## src/rtl/mem_access_arbiter.sv

```systemverilog
// mem_access_arbiter: round-robin arbiter that shares one memory controller FSM among NUM_REQ requesters,
// with a WAIT timeout so a missing valid strobe cannot stall the requesters forever.
module mem_access_arbiter #(
   parameter int NUM_REQ = 2,
   parameter int ADDR_W  = 4,
   parameter int DATA_W  = 8,
   parameter int TIMEOUT = 16
) (
   input  logic                      clk,
   input  logic                      reset,
   input  logic [NUM_REQ-1:0]        req,
   input  logic [NUM_REQ-1:0]        req_op,
   input  logic [NUM_REQ*ADDR_W-1:0] req_addr,
   input  logic [NUM_REQ*DATA_W-1:0] req_wdata,
   output logic [NUM_REQ-1:0]        ack,
   output logic [DATA_W-1:0]         rsp_rdata,
   output logic                      rsp_err,
   output logic                      busy,
   output logic                      mem_select,
   output logic                      mem_op,
   output logic [ADDR_W-1:0]         mem_addr,
   output logic [DATA_W-1:0]         mem_wdata,
   input  logic                      mem_valid,
   input  logic [DATA_W-1:0]         mem_rdata
);
   localparam int IW = $clog2(NUM_REQ);
   localparam int CW = $clog2(TIMEOUT);
   typedef enum logic [1:0] {S_IDLE, S_ISSUE, S_WAIT, S_DONE} state_t;
   state_t        state;
   logic [IW-1:0] ptr, cur, pick, cand;
   logic [IW:0]   sum;
   logic [CW-1:0] cnt;
   logic          found;
   // first set request at or after the priority pointer, wrapping around
   always_comb begin
      found = 1'b0;
      pick = ptr;
      sum = '0;
      cand = ptr;
      for (int i = 0; i < NUM_REQ; i++) begin
         sum = {1'b0, ptr} + (IW+1)'(i);
         cand = (sum >= (IW+1)'(NUM_REQ)) ? IW'(sum - (IW+1)'(NUM_REQ)) : IW'(sum);
         if (!found && req[cand]) begin
            found = 1'b1;
            pick = cand;
         end
      end
   end
   assign busy = state != S_IDLE;
   assign mem_select = (state == S_ISSUE) || (state == S_WAIT);
   assign ack = (state == S_DONE) ? (NUM_REQ'(1) << cur) : '0;
   always_ff @(posedge clk or negedge reset) begin
      if (!reset) begin
         state <= S_IDLE;
         ptr <= '0;
         cur <= '0;
         cnt <= '0;
         mem_op <= 1'b0;
         mem_addr <= '0;
         mem_wdata <= '0;
         rsp_rdata <= '0;
         rsp_err <= 1'b0;
      end else begin
         case (state)
            S_IDLE: if (found) begin
               cur <= pick;
               mem_op <= req_op[pick];
               mem_addr <= req_addr[int'(pick)*ADDR_W +: ADDR_W];
               mem_wdata <= req_wdata[int'(pick)*DATA_W +: DATA_W];
               state <= S_ISSUE;
            end
            S_ISSUE: begin
               cnt <= '0;
               state <= S_WAIT;
            end
            S_WAIT: if (mem_valid) begin
               rsp_rdata <= mem_op ? '0 : mem_rdata;
               rsp_err <= 1'b0;
               state <= S_DONE;
            end else if (cnt == CW'(TIMEOUT - 1)) begin
               rsp_rdata <= '0;
               rsp_err <= 1'b1;
               state <= S_DONE;
            end else begin
               cnt <= cnt + CW'(1);
            end
            default: begin
               ptr <= (cur == IW'(NUM_REQ - 1)) ? '0 : cur + IW'(1);
               state <= S_IDLE;
            end
         endcase
      end
   end
endmodule

```

## config.mk

```make
export PLATFORM = ihp-sg13g2
export DESIGN_NAME = mem_access_arbiter
export DESIGN_NICKNAME = d
export VERILOG_FILES = /design/src/rtl/mem_access_arbiter.sv
export SDC_FILE = /design/constraint.sdc
export NUM_CORES = 1
export LEC_CHECK = 0
export BUFFER_PORTS_ARGS = -buffer_cell sg13g2_buf_4
export CORE_MARGIN = 20
export CORE_UTILIZATION = 53
export DETAILED_ROUTE_END_ITERATION = 8
export PLACE_DENSITY_LB_ADDON = 0.05
export SYNTH_ARGS = -nofsm -noshare
export SYNTH_HDL_FRONTEND = slang
export SYNTH_SLANG_ARGS = --single-unit
export TNS_END_PERCENT = 20
```

## constraint.sdc

```tcl
create_clock -name clk -period 2.3 [get_ports clk]
set_clock_uncertainty 0.05 [all_clocks]
set_input_delay 0.575 -clock clk [delete_from_list [all_inputs] [get_ports clk]]
set_output_delay 0.575 -clock clk [all_outputs]
set_load 0.03 [all_outputs]
```

---- Word-level counts from Yosys, hierarchy flattened ----
Index checks and enable logic that the tools add are counted.
cells by class
  add/sub/neg operators ................... 5
  magnitude comparators ................... 5
  equality and inequality tests ........... 8
  shift operators ......................... 3
  mux-type cells .......................... 26
  reductions and logical operators ........ 12
operators with widths
  operator               count
  $mux W8                3
  $shiftx A16 B5 Y8      1
  $mux W1                15
  $mux W2                4
  $mux W4                2
  $pmux W4 S2            1
  $shiftx A8 B4 Y4       1
  $lt A1 B2 Y1 const B   3
  $ne A2 B2 Y1 const B   3
  $pmux W2 S3            1
  $reduce_and A2 Y1      3
  $reduce_bool A2 Y1     3
  $add A4 B1 Y4 const B  1
  $eq A2 B2 Y1 const B   2
  $eq A4 B4 Y1 const B   1
  $ne A3 B2 Y1 const B   1
  $reduce_and A3 Y1      1
  $reduce_or A3 Y1       1
  $add A1 B1 Y2 const B  1
  $eq A2 B1 Y1 const B   1
  $ge A1 B2 Y1 const B   1
  $ge A2 B2 Y1 const B   1
  $logic_not A2 Y1       1
  $shl A1 B1 Y2 const A  1
  other kinds (5)        6
storage, ports and cells
  register bits after elaboration ......... 30
  input bits .............................. 39
  output and inout bits ................... 26
  word-level logic and storage cells ...... 68

---- Logic depth before layout (Yosys ltp) ----
Gate-level depths: netlist of run 1.
  depth in word-level cells ............... 10
  depth in mapped cells ................... 5
  mapped depth without buffers ............ 4

---- Worst setup path after synthesis of run 1 ----
No wires, ideal clock.
  kind .................................... register to output
  start point ............................. reg state[1]
  end point ............................... out ack[0]
  data arrival time ....................... 664 ps
  data required time ...................... 1675 ps
  path slack .............................. 1011 ps
  stages on the path, launching flop included .. 4
  path buffers ............................ 1
  path through ............................ dfrbpq_1 > buf_1 > nand2_1 > nor2_1
between the ends
  cells in the longest elaborated chain, start to end .. 2
RTL lines
  element                   RTL line  text
  start: declaration        29        state_t state;
  start signal: assignment  54        state <= S_IDLE;
  start signal: assignment  70        state <= S_ISSUE;
  start signal: assignment  74        state <= S_WAIT;
  $eq A2 B2 Y1              51        assign ack = (state == S_DONE) ? (NUM_REQ'(1) << cur) : '0;
  $mux W2                   51
  end: declaration          15        output logic [NUM_REQ-1:0] ack,
Every way passes these cells.

---- Worst setup path in the final report of run 1 ----
  start point ............................. reg state[1]
  end point ............................... out mem_select
between the ends
  cells in the longest elaborated chain, start to end .. 2
  elaborated cells on any way between the ends .. 3
  classes of those cells .................. eq/ne: 2; reduce/logical: 1
RTL lines
  element                                       RTL line  text
  $eq A2 B1 Y1 or $eq A2 B2 Y1 (tied branches)  50        assign mem_select = (state == S_ISSUE) || (state == S_WAIT);
  $logic_or A1 B1 Y1 *                          50
  end: declaration                              19        output logic mem_select,
Every way passes the cells marked *; elsewhere a longest branch is shown, timed or not.

==> results of run 1 <==
## cell type report
| class | count | area [um^2] |
|---|---|---|
| Fill cell | 229 | 1090 |
| Sequential cell | 30 | 1470 |
| Clock buffer | 9 | 131 |
| Inverter | 15 | 81.6 |
| Timing Repair Buffer | 80 | 1050 |
| Multi-Input combinational cell | 107 | 971 |
| Clock inverter | 2 | 10.9 |
## layer usage
layer,global-route usage,vias to the layer above,wire length (um)
Metal5,0,-,0
Metal3,0.102,28,2510
Metal1,-,731,-
Metal4,0,0,111
Metal2,0.199,620,3410
## layout by cell type, fill, tap and decap left out
cell,synthesis,routed
o21ai_1,13,13
a221oi_1,1,1
a21oi_1,17,17
and2_1,3,3
buf_4,3,73
and3_1,2,2
nand2_1,35,35
dfrbpq_1,30,30
a21o_1,3,3
xor2_1,2,2
nor2_1,4,4
and4_1,1,1
nand2b_1,3,3
nor2b_1,4,4
inv_1,15,17
a22oi_1,14,14
buf_1,2,16
a21oi_2,1,1
nor3_1,2,2
or2_1,2,2
## worst paths after layout
path / startpoint / depth (start not counted) / slack (ns) / endpoint
worst min register to register: rsp_rdata[1] / 2 / 0.23 / rsp_rdata[1]
worst max-delay path: state[1] / 3 / 0.85 / mem_select
min in group asynchronous: reset / 1 / 0.52 / mem_addr[3]
max in group asynchronous: reset / 3 / 1.21 / rsp_rdata[7]
worst min-delay path: rsp_rdata[1] / 2 / 0.23 / rsp_rdata[1]
worst max register to register: state[1] / 6 / 1.01 / rsp_rdata[5]
## power by group through the flow
stage                     clock, uW  sequential, uW  combinational [uW]
after floorplan                   0            1270                 378
after global placement            0            1130                 848
after detailed placement          0            1140                 872
after CTS                       271            1130                 876
after global routing            291            1150                 945
final                           264            1130                 869
## state kept, by name, summed over array words and instances, names as in the netlist
name / cells
cur: 1
state: 2
mem_op: 1
rsp_err: 1
mem_wdata: 8
ptr: 1
mem_addr: 4
cnt: 4
rsp_rdata: 8
## cells in the mapped netlist, types with 4 or more instances
cell and instances:
a21oi_1 17, a22oi_1 14, dfrbpq_1 30, inv_1 15, nand2_1 35, nor2_1 4, nor2b_1 4, o21ai_1 13
## critical path, stage by stage, from the launching register on
cell and delay (ns):
dfrbpq_1 0.21, buf_1 0.15, xor2_1 0.13, buf_4 0.12
## metrics by stage
| step | util | hold slack [ns] |
|---|---|---|
| 2_1_floorplan | - | 0.222 |
| 3_3_place_gp | 0.743 | 0.224 |
| 3_5_place_dp | 0.743 | 0.228 |
| 4_1_cts | 0.772 | 0.237 |
| 5_1_grt | 0.772 | 0.259 |
| 6_report | 0.772 | 0.234 |
## cells by family after synthesis
kind of cell,share of synthesized area
AND/OR/NAND/NOR,0.169
buffers and inverters,0.0826
AO/OA/AOI/OAI,0.185
XOR/XNOR,0.0109
flip-flops,0.553
==> results.txt, run 1 <==
Antenna violations before repair: 0
Maximum vdd drop: 11.7 mV
Number of max-cap violations: 0
Clock transition at path regs: 0.04 ns
Clk root buf: buf_4
Antenna cell count: 0
Fraction of power consumed by sequential logic: 0.499
Sequential-to-total area share from yosys stat: 0.553
Total GRT Usage: 0.0721
NetSw: 709 uW
Area share of the largest cell type after synthesis: 0.553
Finished Layout Cells: 243
I/O pin count: 65
DP Area: 3570 um^2
P per Cell Area: 610 nW/um^2
ANT nets after route: 0
Starting Density: 0.554
Largest net degree at the start of global routing: 9
Fin. max-slew vios: 0
FP Rows: 18
Sink Count: 30
Most used DFF post-synth: dfrbpq_1
Clock H-tree levels: 3
# DRC: 0
Syn Nets: 200
TritonCTS clock tree: built
Post-Syn Area per Cell: 16.5 um^2
Worst setup SP type: register
Die Area: 12300 um^2
Post-layout minimum cycle time: 1.45 ns
Worst-Margin Slew: 0.405 ns
Final instance area: 3710 um^2
Worst path required time: 1.67 ns
Layout area overhead: 39.4%
Vias in the first global route: 1432
Hold Vio Cnt, Final: 0
RSZ-0062 raised after global routing: false
Post-Syn Area: 2660 um^2
Comb pwr share: 0.384
Via count: 1379
Top post-synthesis cells by area: dfrbpq_1, nand2_1, a21oi_1, a22oi_1, o21ai_1
Via/cell ratio: 5.67
Pwr Total: 2260 uW
Final #Nets: 282
# hold bufs at CTS: 0
Worst-Skew Late Latency: 0.21 ns
Critical path type: reg2out
Max-fanout violation count: 0
Post-CTS sizing: 0
Pleak: 0.0953 uW
Setup bufs post-CTS: 0
Pre-CTS WS: 0.720 ns
FMAX: 0.687 GHz
Gate Count Post-Synth: 161
Clk pwr share: 0.117
Synth Register Bits: 30
WL/cell: 24.8 um
Final Setup Violations: 0
Worst Hold Class: reg2reg
Synth cell types: 22
Core ar.: 4800 um^2
Worst rel slew slack: 0.838
Share of layout cells above drive strength 1: 0.305
Leading area contributor after synthesis: dfrbpq_1
YS warnings: 1
CP Capture Type: primary output
Overflow left after global routing: 0
Critical Path AT: 0.83 ns
Maximum clock path buffer count: 2
Tapcell Cnt: 0
Fin Setup TNS: 0 ns
Final setup margin: 0.845 ns
Crit share post-route: 0.633
Switching share of power: 0.314
Critical path fanouts, max: 6
First-pass DRT Iterations: 4
Num CTS Buffers: 9
I/O Buffers: 64
DP Wirelength: 4920 um
Run status: finished, final reports clean
Initial DRC Count: 69
First-pass GRT wire length: 9370 um
Total wire length: 6030 um
Pint: 1550 uW
Gpl congestion: 0.554
Die height: 111 um
Die W: 111 um
Placed cells: 232
(Power assumes the default switching activity.)
==> inputs of run 2 (changes only) <==
- CORE_UTILIZATION: 53 -> 44
- clock period: 2.3 -> 1.2 ns (I/O delays scaled with it)
==> results.txt, run 2 (same netlist as run 1, synthesis figures left out) <==
Run status: finished, final reports clean
Finished Layout Cells: 247
Commonest non-fill, non-tap cells in the layout: buf_4, nand2_1, dfrbpq_1
Critical Path AT: 0.73 ns
Num CTS Buffers: 9
Worst Hold Class: in2reg
Fin. max-slew vios: 0
Final instance area: 3740 um^2
DP Area: 3600 um^2
NetSw: 1360 uW
CP Capture Type: primary output
Clock transition at path regs: 0.04 ns
Grt peak-use layer: Metal2
# hold bufs at CTS: 0
Switching share of power: 0.313
Via count: 1339
Vias in the first global route: 1415
Die height: 118 um
Final #Nets: 286
Crit share post-route: 0.902
Initial DRC Count: 54
Pre-CTS WS: 0.0840 ns
Routing usage on Metal3: 0.0973
Placed cells: 236
Pwr Total: 4360 uW
Antenna cell count: 0
Worst rel slew slack: 0.904
WL/cell: 24.6 um
FMAX: 0.924 GHz
Die Area: 13900 um^2
Hold Vio Cnt, Final: 0
First-pass GRT wire length: 9450 um
Comb pwr share: 0.382
Die W: 118 um
Gpl congestion: 0.558
# DRC: 0
DP Wirelength: 5060 um
GR Layer Usage Metal4: 0
Fillers: 271
ANT nets after route: 0
TritonCTS clock tree: built
Fin Setup TNS: 0 ns
Pint: 2990 uW
FP Rows: 19
Sequential cell area: 1470 um^2
Leading registers by flop count: mem_wdata x8, rsp_rdata x8
Clk root buf: buf_4
Overflow left after global routing: 0
Area of the multi-input gates: 971 um^2
Total wire length: 6070 um
Number of max-cap violations: 0
I/O Buffers: 64
Total GRT Usage: 0.0638
Maximum vdd drop: 7.71 mV
Worst-Skew Late Latency: 0.22 ns
Worst setup SP type: register
Clk pwr share: 0.117
Final Setup Violations: 0
Clock H-tree levels: 3
Final setup margin: 0.117 ns
Pleak: 0.142 uW
Sink Count: 30
P per Cell Area: 1160 nW/um^2
Post-layout minimum cycle time: 1.08 ns
Critical path fanouts, max: 7
Layout area overhead: 40.7%
Fraction of power consumed by sequential logic: 0.501
Global routing Metal2 resource utilization: 0.167
First-pass DRT Iterations: 4
Critical path type: reg2out
Maximum clock path buffer count: 2
RSZ-0062 raised after global routing: false
Core ar.: 5550 um^2
Worst-Margin Slew: 0.241 ns
Starting Density: 0.479
Tapcell Cnt: 0
Max-fanout violation count: 0
Via/cell ratio: 5.42
Worst path required time: 0.85 ns
Share of layout cells above drive strength 1: 0.312
I/O pin count: 65
Antenna violations before repair: 0
Largest net degree at the start of global routing: 9
Commonest non-fill, non-tap cell in the layout: buf_4
-- run 2: cell count changes in the layout (fill, tap and decap cells not counted) --
cell	change
buf_1	+3
buf_2	+1
dfrbpq_1	-2
dfrbpq_2	+2
-- run 2: final cells by class --
type,count,share of cell area
Inverter,15,0.0218
Timing Repair Buffer,84,0.287
Multi-Input combinational cell,107,0.259
Clock inverter,2,0.00291
Sequential cell,30,0.394
Clock buffer,9,0.0349
-- run 2: worst paths after layout --
check	start	endpoint	slack [ns]	cells after the start
max	state[0]	ack[0]	0.12	3
max reg2reg	cnt[0]	rsp_rdata[2]	0.16	5
max in group asynchronous	reset	state[0]	0.57	2
min reg2reg	rsp_err	rsp_err	0.24	2
min	req_op[0]	mem_op	0.19	3
min in group asynchronous	reset	cur	0.24	1
-- run 2: per-layer routing --
layer   wire length (um)  part of all wire  up-vias
Metal1                 -                 -      734
Metal2              3380              0.56      599
Metal4                19            0.0031        0
Metal3              2670              0.44        6
Metal5                 0                 0        -
-- run 2: per-stage QoR --
| stage | utilization | hold WS, ns |
|---|---|---|
| floorplan | - | 0.222 |
| CTS | 0.674 | 0.192 |
| detailed placement | 0.648 | 0.232 |
| global route | 0.674 | 0.185 |
| global placement | 0.648 | 0.223 |
| finish | 0.674 | 0.195 |
-- run 2: power groups by stage --
| stage | logic (uW) | registers (uW) | clock network (uW) |
|---|---|---|---|
| final | 1660 | 2180 | 510 |
| after global routing | 1810 | 2230 | 567 |
| after CTS | 1690 | 2180 | 524 |
| after detailed placement | 1680 | 2190 | 0 |
| after global placement | 1640 | 2170 | 0 |
| after floorplan | 724 | 2430 | 0 |
-- run 2: repair_timing --
action | 4_1_cts | 5_1_grt
endpoints found under the setup margin | 0 | 2
gates resized for setup | 0 | 2
setup buffers | 0 | 0
-- run 2: worst max-delay path, cell delays in order (launching register included) --
cell and delay, ns:
dfrbpq_2 0.23, nand2_1 0.08, nor2_1 0.08, buf_4 0.13
==> inputs of run 3 (changes only) <==
- RECOVER_POWER: default -> 100
==> results.txt, run 3 (same netlist as run 1, synthesis figures left out) <==
Run status: finished, final reports clean
Wl on Metal2: 3400 um
Total GRT Usage: 0.0638
Via/cell ratio: 5.40
Gpl congestion: 0.558
Antenna cell count: 0
Core ar.: 5550 um^2
First-pass GRT wire length: 9450 um
Overflow left after global routing: 0
Setup bufs post-CTS: 0
Worst Hold Class: in2reg
Hold path cells: 3
Share of layout cells above drive strength 1: 0.206
RSZ-0062 raised after global routing: false
Crit-path cells: xor2_1 > buf_1
Worst rel slew slack: 0.903
Pleak: 0.148 uW
Layout area overhead: 33.6%
Critical path type: reg2out
I/O pin count: 65
DP Wirelength: 5060 um
# hold bufs at CTS: 0
Maximum clock path buffer count: 2
CP Capture Type: primary output
Sink Count: 30
Fillers: 287
Tapcell Cnt: 0
Commonest non-fill, non-tap cell in the layout: buf_4
Post-CTS sizing: 0
First-pass DRT Iterations: 4
Die Area: 13900 um^2
Critical path fanouts, max: 7
DR WL Metal3: 2660 um
P per Cell Area: 1150 nW/um^2
Metal4 Wirelength: 19 um
Largest net degree at the start of global routing: 9
Fin Setup TNS: 0 ns
Worst stage delay on the critical path: 0.23 ns
Num CTS Buffers: 9
Hold Vio Cnt, Final: 0
Worst-Margin Slew: 0.243 ns
Commonest non-fill, non-tap cells in the layout: buf_4, buf_1, nand2_1
Pre-CTS WS: 0.0840 ns
R2R Path End: rsp_rdata[2]
Maximum vdd drop: 6.73 mV
Max-fanout violation count: 0
Antenna violations before repair: 0
R2r worst-path depth: 5
Vias in the first global route: 1415
Die height: 118 um
Clk root buf: buf_4
ANT nets after route: 0
Total wire length: 6080 um
Internal reg-to-reg setup slack: 0.16 ns
Clock transition at path regs: 0.04 ns
TritonCTS clock tree: built
Die W: 118 um
Final setup margin: 0.100 ns
CP max stage cell: dfrbpq_2
# DRC: 0
Fin. max-slew vios: 0
Post-layout minimum cycle time: 1.10 ns
Final Setup Violations: 0
Worst path required time: 0.85 ns
Leading registers by flop count: mem_wdata x8, rsp_rdata x8
Final #Nets: 286
Clock H-tree levels: 3
Reg2reg start: cnt[0]
WL/cell: 24.6 um
Worst-Skew Late Latency: 0.22 ns
Number of max-cap violations: 0
FMAX: 0.909 GHz
Starting Density: 0.479
WHS Endpoint: mem_op
Via count: 1335
Critical Path AT: 0.75 ns
Worst Path Buf+Inv: 1
FP Rows: 19
Worst setup SP type: register
Crit share post-route: 0.916
Top delay family on crit path: flip-flops
Hold_sp: req_op[0]
Initial DRC Count: 44
I/O Buffers: 64
-- run 3: cell types whose count changed in the layout (fill, tap and decap cells not counted) --
cell,change
buf_4,-26
buf_1,+26
-- run 3: power breakdown --
part	switching [uW]	internal, uW	total [uW]
registers	186	1980	2160
logic	929	493	1420
clock network	231	278	509
-- run 3: layout make-up --
| type | instances | area, um^2 | area share |
|---|---|---|---|
| Clock inverter | 2 | 10.9 | 0.00306 |
| Timing Repair Buffer | 84 | 887 | 0.250 |
| Sequential cell | 30 | 1470 | 0.414 |
| Clock buffer | 9 | 131 | 0.0368 |
| Inverter | 15 | 81.6 | 0.0230 |
| Multi-Input combinational cell | 107 | 971 | 0.273 |
-- run 3: worst reg2reg max path: stages, from the launching register on --
cell	delay, ns
dfrbpq_1	0.21
and4_1	0.12
o21ai_1	0.22
buf_2	0.19
nand2_1	0.07
o21ai_1	0.05
-- run 3: metal layers --
layer,part of all wire,vias to the layer above,track usage
Metal3,0.44,6,0.0973
Metal1,-,733,-
Metal5,0,-,0
Metal4,0.0031,0,0
Metal2,0.56,596,0.167
-- run 3: worst max path at each step --
| stage | from | end | slack (ns) | cells past startpoint |
|---|---|---|---|---|
| 3_3_place_gp | req[1] | mem_addr[2] | 0.13 | 6 |
| 3_5_place_dp | mem_valid | rsp_rdata[2] | 0.08 | 5 |
| 6_report | state[0] | mem_select | 0.10 | 2 |
| 2_1_floorplan | state[1] | ack[0] | 0.19 | 3 |
| 4_1_cts | state[0] | ack[0] | 0.04 | 3 |
| 5_1_grt | cnt[0] | rsp_rdata[2] | 0.03 | 5 |
-- run 3: per-stage QoR --
stage	instances	area [um^2]	power, uW	hold WS (ns)	util
finish	247	3550	4090	0.195	0.640
global route	247	3550	4340	0.185	0.640
floorplan	161	2660	3150	0.222	-
global placement	236	3600	3810	0.223	0.648
detailed placement	236	3600	3880	0.232	0.648
CTS	247	3740	4390	0.192	0.674
